--- config.mk ---
export PLATFORM = ihp-sg13g2
export DESIGN_NAME = addsub_arbiter
export DESIGN_NICKNAME = d
export VERILOG_FILES = /design/src/rtl/addsub_arbiter.sv
export SDC_FILE = /design/constraint.sdc
export NUM_CORES = 1
export LEC_CHECK = 0
export CAP_MARGIN = 10
export CORE_UTILIZATION = 63
export CTS_CLUSTER_DIAMETER = 40
export DETAILED_ROUTE_END_ITERATION = 8
export DONT_BUFFER_PORTS = 1
export HOLD_SLACK_MARGIN = 0.05
export PLACE_DENSITY = 0.82
export SKIP_LAST_GASP = 1
export SYNTH_ARGS = -nofsm -noshare
export SYNTH_HDL_FRONTEND = slang
export SYNTH_SLANG_ARGS = --single-unit
--- constraint.sdc ---
create_clock -name clk -period 1.6 [get_ports clk]
set_input_delay 0.16 -clock clk [delete_from_list [all_inputs] [get_ports clk]]
set_output_delay 0.16 -clock clk [all_outputs]
set_load 0.05 [all_outputs]
--- src/rtl/addsub_arbiter.sv ---
// Round-robin arbiter in front of one shared significand adder-subtractor, with operand/result registers.
// Define ADDSUB_ARB_FIXED_PRIO_EN for fixed priority (lowest index wins, no rotation pointer).
//
// state | meaning
// IDLE  | no operation in flight; a valid request is accepted immediately
// EXEC  | operand register drives the shared datapath; result captured at the edge
// WAIT  | result held on out_*; a new request is accepted only together with out_ready
module addsub_arbiter #(
    parameter int width = 27,
    parameter int NREQ  = 4
) (
    input  logic                      clk,
    input  logic                      rst_n,
    input  logic [NREQ-1:0]           req_valid,
    output logic [NREQ-1:0]           req_ready,
    input  logic [NREQ*width-1:0]     req_in1,
    input  logic [NREQ*width-1:0]     req_in2,
    input  logic [NREQ-1:0]           req_eop,
    output logic [width-1:0]          dp_in1,
    output logic [width-1:0]          dp_in2,
    output logic                      dp_eop,
    input  logic [width-1:0]          dp_res,
    input  logic                      dp_carry,
    input  logic                      dp_sign_sub,
    output logic                      out_valid,
    input  logic                      out_ready,
    output logic [width-1:0]          out_res,
    output logic                      out_carry,
    output logic                      out_sign_sub,
    output logic [$clog2(NREQ)-1:0]   out_id
);

    localparam int idw = $clog2(NREQ);

    typedef enum logic [1:0] {IDLE, EXEC, WAIT} state_t;

    state_t           state;
    logic [width-1:0] op_in1;
    logic [width-1:0] op_in2;
    logic             op_eop;
    logic [idw-1:0]   op_id;

    logic             gnt_found;
    logic [idw-1:0]   gnt_idx;
    logic [NREQ-1:0]  gnt;
    logic             can_grant;
    logic             acc;
    logic [width-1:0] sel_in1;
    logic [width-1:0] sel_in2;
    logic             sel_eop;

`ifdef ADDSUB_ARB_FIXED_PRIO_EN
    always_comb begin
        gnt_found = 1'b0;
        gnt_idx   = '0;
        for (int i = NREQ - 1; i >= 0; i--) begin
            if (req_valid[i]) begin
                gnt_found = 1'b1;
                gnt_idx   = idw'(i);
            end
        end
    end
`else
    logic [idw-1:0] ptr;
    int             cand;
    logic [idw-1:0] cand_idx;

    // Search begins one past the last winner and wraps, so the last winner has lowest priority.
    always_comb begin
        gnt_found = 1'b0;
        gnt_idx   = '0;
        cand      = 0;
        cand_idx  = '0;
        for (int k = 1; k <= NREQ; k++) begin
            cand     = (int'(ptr) + k) % NREQ;
            cand_idx = idw'(cand);
            if (!gnt_found && req_valid[cand_idx]) begin
                gnt_found = 1'b1;
                gnt_idx   = cand_idx;
            end
        end
    end
`endif

    // Grant is gated by rst_n so req_ready stays low for the whole reset pulse.
    always_comb begin
        can_grant = rst_n && ((state == IDLE) || ((state == WAIT) && out_ready));
        gnt       = '0;
        if (can_grant && gnt_found) begin
            gnt[gnt_idx] = 1'b1;
        end
    end

    assign req_ready = gnt;
    assign acc       = |gnt;

    always_comb begin
        sel_in1 = '0;
        sel_in2 = '0;
        sel_eop = 1'b0;
        for (int i = 0; i < NREQ; i++) begin
            if (gnt[i]) begin
                sel_in1 = req_in1[i*width +: width];
                sel_in2 = req_in2[i*width +: width];
                sel_eop = req_eop[i];
            end
        end
    end

    // The datapath is fed straight from the operand register so it only toggles on accept.
    assign dp_in1 = op_in1;
    assign dp_in2 = op_in2;
    assign dp_eop = op_eop;

    always_ff @(posedge clk or negedge rst_n) begin
        if (!rst_n) begin
            state        <= IDLE;
            op_in1       <= '0;
            op_in2       <= '0;
            op_eop       <= 1'b0;
            op_id        <= '0;
            out_valid    <= 1'b0;
            out_res      <= '0;
            out_carry    <= 1'b0;
            out_sign_sub <= 1'b0;
            out_id       <= '0;
`ifndef ADDSUB_ARB_FIXED_PRIO_EN
            ptr          <= idw'(NREQ - 1);
`endif
        end else begin
            if (acc) begin
                op_in1 <= sel_in1;
                op_in2 <= sel_in2;
                op_eop <= sel_eop;
                op_id  <= gnt_idx;
`ifndef ADDSUB_ARB_FIXED_PRIO_EN
                ptr    <= gnt_idx;
`endif
            end
            case (state)
                IDLE: begin
                    if (acc) begin
                        state <= EXEC;
                    end
                end
                EXEC: begin
                    out_res      <= dp_res;
                    out_carry    <= dp_carry;
                    out_sign_sub <= dp_sign_sub;
                    out_id       <= op_id;
                    out_valid    <= 1'b1;
                    state        <= WAIT;
                end
                WAIT: begin
                    if (out_ready) begin
                        out_valid <= 1'b0;
                        state     <= acc ? EXEC : IDLE;
                    end
                end
                default: begin
                    state <= IDLE;
                end
            endcase
        end
    end

endmodule

======== Word level (Yosys, flattened, before mapping) ========
Index checks and enable logic that the tools add are counted.
operators by class
  add/sub/neg operators ................... 4
  multipliers ............................. 0
  div/mod/pow operators ................... 0
  order comparisons ....................... 6
  equal/unequal tests ..................... 4
  shift operators ......................... 0
  muxes and demuxes ....................... 37
  bitwise gates (word level) .............. 0
  reductions and logical operators ........ 16
operator list
  operator                                                     count
  two-way mux 27 bit                                           8
  less-than comparator 2 x 3 -> 1 bit (second input constant)  5
  two-way mux 1 bit                                            15
  two-way mux 2 bit                                            6
  binary-select mux 1 bit (select 2 bit)                       4
  logical AND 1 bit                                            7
  case mux 2 bit (3 select lines)                              1
  adder 2 x 1 -> 2 bit (second input constant)                 2
  adder 2 bit (second input constant)                          2
  two-way mux 4 bit                                            1
  != test 2 bit (second input constant)                        2
  AND reduction 2 bit                                          2
  OR reduction 4 bit                                           1
  zero test 1 bit                                              3
  demux 1 bit (select 2 bit)                                   1
  == test 2 x 1 -> 1 bit (second input constant)               1
  == test 2 bit (second input constant)                        1
  >= comparator 2 x 1 -> 1 bit (second input constant)         1
  zero test 2 bit                                              1
  case mux 1 bit (2 select lines)                              1
  nonzero test 2 bit                                           1
  logical OR 1 bit                                             1
word-level totals
  register bits ........................... 93
  bits in latches ......................... 0
  bits in writable memories ............... 0
  bits in read-only memories .............. 0
  input bits .............................. 256
  output and inout bits ................... 91
  logic and storage cells ................. 78
  memories kept ........................... 0

======== Depth between registers and ports, before layout ========
Gate-level depths: netlist of the first run.
  depth after elaboration ................. 22
  gate-level depth with buffers ........... 11
  mapped depth without buffers ............ 5

======== Worst setup path after synthesis of the first run ========
No wires, ideal clock.
  path kind ............................... register to output
  from .................................... register ptr[0]
  to ...................................... output req_ready[0]
  arrival time ............................ 1487 ps
  required time ........................... 1440 ps
  path slack .............................. -47 ps
  cell stages (with the launch flop) ...... 11
  buffers on the path ..................... 6
  path through ............................ dfrbpq_1 buf_8 and2_1 buf_4 or3_1 buf_4 a21o_1 buf_4 buf_16 buf_4 nor3_1
on the way
  cells in the longest elaborated chain, start to end .. 18
  elaborated cells on any way between the ends .. 33
  those cells by class .................... 4 x add/sub; 2 x order compare; 19 x mux; 8 x reduce/logical
RTL lines
  what                                                                                                       RTL line  source
  start, declared                                                                                            64        logic [idw-1:0] ptr;
  start signal, assigned                                                                                     128       ptr <= idw'(NREQ - 1);
  start signal, assigned                                                                                     137       ptr <= gnt_idx;
  adder 2 x 1 -> 2 bit                                                                                       75        cand = (int'(ptr) + k) % NREQ;
  binary-select mux 1 bit (select 2 bit)                                                                     77        if (!gnt_found && req_valid[cand_idx]) begin
  two-way mux 1 bit (implied by the code)                                                                    77
  two-way mux 1 bit                                                                                          77
  zero test 1 bit                                                                                            77
  logical AND 1 bit                                                                                          77
  two-way mux 1 bit                                                                                          77
  zero test 1 bit                                                                                            77
  [2 not listed]                                                                                             n/a
  zero test 1 bit                                                                                            77
  logical AND 1 bit                                                                                          77
  two-way mux 2 bit                                                                                          77
  less-than comparator 2 x 3 -> 1 bit (implied by the code) or >= comparator 2 x 1 -> 1 bit (tied branches)  90        gnt[gnt_idx] = 1'b1;
  logical AND 1 bit (implied by the code)                                                                    90
  two-way mux 1 bit (implied by the code)                                                                    90
  demux 1 bit (select 2 bit)                                                                                 90
  two-way mux 4 bit *                                                                                        89        if (can_grant && gnt_found) begin
  end, declared                                                                                              15        output logic [NREQ-1:0] req_ready,
Mark *: on every way between the ends. The rest lies on a longest branch, timed or not. The select of a mux whose other input is x is not followed.

======== Worst setup path in the final report of the first run ========
  from .................................... register ptr[0]
  to ...................................... register op_in1[14], in the netlist dp_in1[14]
on the way
  cells in the longest elaborated chain, start to end .. 22
  elaborated cells on any way between the ends .. 38
  those cells by class .................... 4 x add/sub; 2 x order compare; 23 x mux; 9 x reduce/logical
RTL lines
  what                                                                                                       RTL line  source
  adder 2 x 1 -> 2 bit                                                                                       75
  binary-select mux 1 bit (select 2 bit)                                                                     77
  two-way mux 1 bit (implied by the code)                                                                    77
  two-way mux 1 bit                                                                                          77
  zero test 1 bit                                                                                            77
  logical AND 1 bit                                                                                          77
  two-way mux 1 bit                                                                                          77
  zero test 1 bit                                                                                            77
  [3 not listed]                                                                                             n/a
  logical AND 1 bit                                                                                          77
  two-way mux 2 bit                                                                                          77
  less-than comparator 2 x 3 -> 1 bit (implied by the code) or >= comparator 2 x 1 -> 1 bit (tied branches)  90
  logical AND 1 bit (implied by the code)                                                                    90
  two-way mux 1 bit (implied by the code)                                                                    90
  demux 1 bit (select 2 bit)                                                                                 90
  two-way mux 4 bit *                                                                                        89
  two-way mux 27 bit (4 in a row)                                                                            102       if (gnt[i]) begin
  end signal, assigned                                                                                       132       op_in1 <= sel_in1;
  end, declared                                                                                              38        logic [width-1:0] op_in1;
Marked as above.
A chain may end at the register's enable or synchronous reset.

==> summary.txt, run 1 <==
Power
  – P_int: 0.00723 W
  – Sw Share: 38.1%
  – Clock power share: 11.8%
  – Switching pwr: 0.00445 W
  – Logic pwr share: 29.4%
  – Pwr dens: 921 mW/mm2
  – Worst vdd ir: 14.7 mV
  – P_leak: 337 nW
  – Reg power frac: 58.8%

Route
  – Routed Antenna Nets: 0
  – DRC viols: 0
  – WL final: 34500 um
  – Vias post-DR: 5723
  – DR WL/cell: 50.5 um
  – Drt pass-1 iters: 5
  – Initial DRC count: 697
  – Vias per cell: 8.37

STA
  – Min Tclk post-route: 1.57 ns
  – Clock skew: 0.00774 ns
  – Setup TNS: 0 ns
  – Tcrit/Tclk final: 98.2%
  – Final Setup Violations: 0
  – Max-fanout violation count: 3
  – RSZ-0062 raised after global routing: true
  – Worst slew margin: 79.6%
  – Slew Viols, Final: 0
  – Final hold violation count: 0
  – FMAX: 0.636 GHz
  – Worst Tran Pin Value: 0.513 ns
  – Final hold slack: 0.0871 ns

Final layout
  – Share of layout cells above drive strength 1: 10.1%
  – Net count reported at finish: 939
  – Layout Area Growth over Synthesis: 23.6%
  – Antenna diode count: 0
  – Fillers: 496

CTS
  – Clock net sink count: 93
  – Register clock-pin slew on the reported worst setup and hold paths: 0.04 ns
  – Clock buffer depth: 2
  – Clock buffer count from CTS: 17
  – CTS tree: built
  – H-Tree Depth: 4
  – Root Buffer: buf_4
  – Clock Latency Late Sink: 0.34 ns

Setup path
  – FF-to-FF End: dp_in1[14]
  – Crit path kind: flip-flop to flip-flop
  – Crit Path Max Fanout: 8
  – CP arrival: 1.78 ns
  – CP endpoint kind: flip-flop
  – Type of origin of the critical path: flip-flop
  – Reg2Reg Setup Slack: 0.03 ns
  – FF-to-FF Start: ptr[0]
  – Worst Reg-to-Reg Cells: 8
  – CP Data Required Time: 1.80 ns

Floorplanning
  – Die area: 0.0265 mm2
  – Die width: 163 um
  – Well Taps: 0
  – Core Area: 0.0159 mm2
  – FP Rows: 33
  – IO Count: 347
  – Initial Utilization: 64.7%
  – Chip height: 163 um

Min path
  – Class of the worst hold path: primary input to flip-flop
  – Hold Path Stages: 4
  – Hold_sp: req_in2[79]
  – Worst Hold End: dp_in2[25]

Run status
  – Failing checks: max-fanout violations
  – Outcome: finished, violations left

Place
  – Port bufs: 0
  – Hpwl dp: 22100 um
  – Routability Congestion: 0.675

Logic synthesis
  – Cell Area, Synth: 0.0103 mm2
  – Yosys warns: 1
  – Yosys cell types: 28
  – Synthesized netlist net count: 792
  – Commonest cells in the netlist: 93 x dfrbpq_1, 67 x o21ai_1, 62 x mux2_1, 39 x nand4_1, 38 x nand3_1
  – Syn Inst Count: 536
  – Count leader, synth: dfrbpq_1
  – FF+latch count, synth: 93
  – Most used DFF post-synth: dfrbpq_1
  – Synth top area share: 44.4%
  – Post-synthesis sequential area ratio: 44.4%
  – Leading area contributor after synthesis: dfrbpq_1
  – Mean post-synth cell area: 19.2 um2
  – Synth area leaders: dfrbpq_1 44%, mux4_1 12%, mux2_1 11%

Global route
  – First-pass GRT wire length: 46900 um
  – Number of global-route vias before repair: 5319
  – Tot GR Track Use: 16.4%
  – Largest net degree at the start of global routing: 95
  – Total grt overflow: 0
  – Initial antenna violation count: 0

Job
  – Max Cap Viol: 0
-- worst max-delay path, stage by stage (launching register included) --
cell      delay (ns)
dfrbpq_2        0.21
and2_2          0.12
or3_1           0.17
nand2_2         0.09
buf_1           0.14
buf_1           0.18
buf_1           0.23
nand4_1         0.21
nand4_1         0.10
-- cell type report --
cell class                 count  area (um2)  share of cell area (%)
clock buffer                  17         392                    3.09
clock inverter                 3        16.3                   0.129
inverter                      15        83.5                   0.658
multi-input combinational    365        5010                    39.5
sequential                    93        4560                    35.9
timing repair buffer         191        2620                    20.7
-- power by group through the flow --
| stage | Sequential, W | Clock, W | Combinational, W |
|---|---|---|---|
| after global routing | 0.00695 | 0.00146 | 0.00362 |
| after global placement | 0.00681 | 0 | 0.00274 |
| after floorplan | 0.00651 | 0 | 0.00241 |
| after CTS | 0.00682 | 0.00136 | 0.00312 |
| after detailed placement | 0.00683 | 0 | 0.00287 |
| final | 0.00687 | 0.00137 | 0.00344 |
-- routing by layer --
layer   share of wire, %  vias up  GRT usage [%]  wire length [um]
Metal4               9.3       16           1.65              3220
Metal3                41      478           23.1             14100
Metal5              0.21        -              0                71
Metal1                 -     2410              -                 -
Metal2                50     2819           43.3             17100
-- logic make-up after synthesis --
kind of cell           synth area share (%)
buffers and inverters                  7.09
AO/OA/AOI/OAI                          12.3
multiplexers                           22.5
flip-flops                             44.4
AND/OR/NAND/NOR                        13.8
-- sequential cells by signal, summed over array words and instances, names as in the netlist --
name and count:
state 2, out_id 2, out_res 27, out_valid 1
ptr 2, out_sign_sub 1, dp_in1 27, dp_eop 1
out_carry 1, op_id 2, dp_in2 27
-- what timing repair did --
item,CTS,global route
gates resized for setup,9,20
hold endpoints to repair,148,80
hold buffers,100,3
setup endpoints to repair,4,13
setup buffers,1,7
gates cloned,0,0
pin swaps,1,9
-- worst max path at each step --
stage | end | cells past startpoint | startpoint | slack [ns]
detailed placement | dp_in1[5] | 8 | ptr[0] | 0.05
finish | dp_in1[14] | 8 | ptr[0] | 0.03
floorplan | req_ready[1] | 9 | ptr[0] | 0.05
CTS | req_ready[3] | 7 | ptr[0] | -0.02
global route | req_ready[1] | 7 | ptr[0] | -0.03
global placement | dp_in1[9] | 8 | ptr[0] | 0.15
-- placed cells by master, fill, tap and decap left out, drive strengths merged --
cell	n
a21o	16
a21oi	18
a221oi	11
a22oi	12
and2	18
buf	108
dfrbpq	93
dlygate4sd3	100
inv	18
mux2	62
mux4	31
nand2	16
nand2b	1
nand3	38
nand4	39
nor2	7
nor2b	16
nor3	5
nor4	1
o21ai	67
or2	3
or3	4
-- per-stage QoR --
step                util [%]  instance area (um2)  power, W  cells  setup WS, ns
finish                  80.0                12700    0.0117    684        0.0287
detailed placement      65.8                10400   0.00970    555        0.0522
global route            80.0                12700    0.0120    684       -0.0305
floorplan                  -                10300   0.00892    536        0.0504
global placement        65.8                10400   0.00955    555         0.145
CTS                     78.8                12500    0.0113    676       -0.0156
(Power assumes the default switching activity.)
==> run 2, diff against run 1 <==
Settings changed: ABC_AREA set to 1, CORE_UTILIZATION 63 to 64.
==> run 2 against run 1 <==
- the flow finishes with violations (max-fanout violations, negative setup slack)
- routed wire length rose by 40%
- non-clock buffer count rose by 129
- utilization rose by 12 points
- cell count rose by 53%
- design area rose by 30%
- largest cell class unchanged
- sequential power rose by 5.2%
==> summary.txt, run 2 <==
Run status
  – Outcome: finished, violations left
  – Failing checks: max-fanout violations, negative setup slack

Place
  – Dpl ws: -0.269 ns
  – Port bufs: 0
  – Routability Congestion: 0.612
  – Placed cell areas: 0.0119 mm2
  – Hpwl dp: 23300 um

STA
  – Max-fanout violation count: 1
  – RSZ-0062 raised after global routing: true
  – Setup ws final: -0.319 ns
  – Worst slew margin: 87.7%
  – FMAX: 0.521 GHz
  – Clock skew: 0.00967 ns
  – Worst Tran Pin Value: 0.310 ns
  – Slew Viols, Final: 0
  – Setup TNS: -11.55 ns
  – Tcrit/Tclk final: 120%
  – Min Tclk post-route: 1.92 ns
  – Final Setup Violations: 60
  – Final hold violation count: 0

Route
  – DR WL/cell: 46.2 um
  – Initial DRC count: 1023
  – Vias per cell: 7.70
  – DRC viols: 0
  – Routed Antenna Nets: 0
  – Vias post-DR: 8040
  – WL final: 48200 um
  – Drt pass-1 iters: 5

Min path
  – Class of the worst hold path: primary input to flip-flop

Power
  – Overall power: 0.0210 W
  – Worst vdd ir: 12.0 mV
  – P_leak: 329 nW
  – Pwr dens: 1270 mW/mm2

Final layout
  – Net count reported at finish: 1299
  – Antenna diode count: 0
  – Most common cell after layout, fill and taps aside: nand3_1
  – Layout Area Growth over Synthesis: 40.1%
  – Share of layout cells above drive strength 1: 31.0%
  – Most frequent cells in the layout: 223 x nand3_1, 157 x dlygate4sd3_1, 131 x nand2_2
  – Final Cell Area: 0.0165 mm2

Setup path
  – CP arrival: 2.14 ns
  – Worst path max stage delay: 0.22 ns
  – CP endpoint kind: flip-flop
  – Buf+Inv Stages, Crit Path: 6
  – Type of origin of the critical path: flip-flop
  – CP Data Required Time: 1.82 ns
  – Crit path kind: flip-flop to flip-flop
  – Crit Path Max Fanout: 7
  – Crit-path cells: buf_8 -> nand2_2 -> a21oi_1 -> nor2_2 -> nand3_1 -> nand2_2 -> buf_1 -> a21oi_2 -> buf_2 -> buf_8 -> buf_16 -> buf_4 -> nand3_1 -> nand2_1 -> nor2_2 -> nand2_2
  – Top cell by count, worst path: nand2_2
  – Crit path max-delay family: simple AND/OR/NAND/NOR gates
  – Slowest cell on the critical path: dfrbpq_2

Logic synthesis
  – Synth top area share: 38.6%
  – Yosys warns: 1
  – Commonest cells in the netlist: 223 x nand3_1, 161 x nand2_1, 99 x nand2_2, 93 x dfrbpq_1, 58 x nor2_2
  – Synth area leaders: dfrbpq_1 39%, nand3_1 17%, nand2_1 9.9%
  – Post-synthesis sequential area ratio: 38.6%
  – FF+latch count, synth: 93
  – Leading area contributor after synthesis: dfrbpq_1
  – Most used DFF post-synth: dfrbpq_1
  – Count leader, synth: nand3_1
  – Mean post-synth cell area: 15.4 um2
  – Cell Area, Synth: 0.0118 mm2
  – Yosys cell types: 26
  – Synthesized netlist net count: 1023
  – Syn Inst Count: 767

CTS
  – Clock Latency Late Sink: 0.34 ns
  – CTS tree: built
  – Clock buffer depth: 2
  – Clock buffer count from CTS: 17
  – Root Buffer: buf_4
  – H-Tree Depth: 4
  – Clock net sink count: 93
  – Register clock-pin slew on the reported worst setup and hold paths: 0.04 ns

Job
  – Max Cap Viol: 0

Global route
  – Tot GR Track Use: 17.4%
  – Initial antenna violation count: 0
  – Total grt overflow: 0
  – Largest net degree at the start of global routing: 50
  – Number of global-route vias before repair: 6723
  – First-pass GRT wire length: 54900 um

Floorplanning
  – FP Rows: 35
  – Well Taps: 0
  – IO Count: 347
  – Chip height: 171 um
  – Die width: 171 um
  – Initial Utilization: 65.9%
  – Core Area: 0.0179 mm2
  – Die area: 0.0292 mm2
==> run 2: changes by cell type in the layout (fill, tap and decap cells not counted), sizes merged, moves of 13 or more <==
cell,delta
nor2,+54
mux2,-33
mux4,-31
and2,-13
nand3,+185
a21o,-15
nand4,-39
dlygate4sd3,+57
nor2b,-15
o21ai,-64
nand2,+244
buf,+72
==> run 2: layout make-up <==
type	instances	area (um2)
multi-input cells	597	5830
repair buffers	320	5640
fillers	380	1380
flip-flops and latches	93	4560
clock buffers	17	392
clock inverters	3	16.3
inverters	14	87.1
==> run 2: repair_timing <==
item	in CTS	in global routing
hold endpoints to repair	122	15
setup buffers	18	18
setup endpoints to repair	53	63
resized for setup	50	117
pin swaps	15	68
hold buffers	134	23
==> run 2: cells by family (layout without fill, tap and decap cells) <==
kind of cell	Yosys count	in the layout	share of synthesized area, %
and+or+nand+nor	554	554	42.5
DFF	93	93	38.6
buffers and inverters	77	354	13.1
muxes	29	29	4.46
AOI/OAI and AO/OA	12	12	1.11
xor gates and xnor gates	2	2	0.246
==> run 2: path summary, 6_finish.rpt <==
kind                                  start    endpoint  slack [ns]  cells past startpoint
worst max-delay path                 ptr[0]  dp_in1[13]       -0.32                     16
worst min register to register     op_id[1]    op_id[1]        0.35                      2
min in group asynchronous             rst_n   dp_in1[8]        0.36                      1
max in group asynchronous             rst_n  dp_in1[26]        0.39                      4
worst min-delay path            req_in1[57]   dp_in1[3]        0.06                      4
worst max register to register       ptr[0]  dp_in1[13]       -0.32                     16
==> run 2: per-layer routing <==
layer | wire (um) | track usage [%] | share of wire [%] | vias to the layer above
Metal5 | 257 | 0 | 0.53 | -
Metal4 | 9180 | 3.30 | 19 | 41
Metal3 | 17300 | 23.0 | 36 | 1078
Metal2 | 21500 | 46.2 | 45 | 3765
Metal1 | - | - | - | 3156
==> run 2: power breakdown <==
group | switching, W | internal, W | total [W]
clock network | 0.000698 | 0.000762 | 0.00146
registers | 0.00242 | 0.00481 | 0.00723
logic | 0.00563 | 0.00669 | 0.0123
total | 0.00875 | 0.0123 | 0.0210
==> run 2: worst min-delay path, cell delays in order <==
cell,delay (ns)
nand3_1,0.03
nand2_1,0.06
nor2_2,0.07
nand2_2,0.04
==> run 2: stage by stage <==
stage | cells | hold slack, ns | utilization (%)
finish | 1044 | 0.0609 | 92.3
floorplan | 767 | 0.234 | -
global placement | 816 | 0.238 | 66.1
global route | 1044 | 0.0424 | 92.3
detailed placement | 819 | 0.248 | 66.3
CTS | 989 | 0.0502 | 83.4
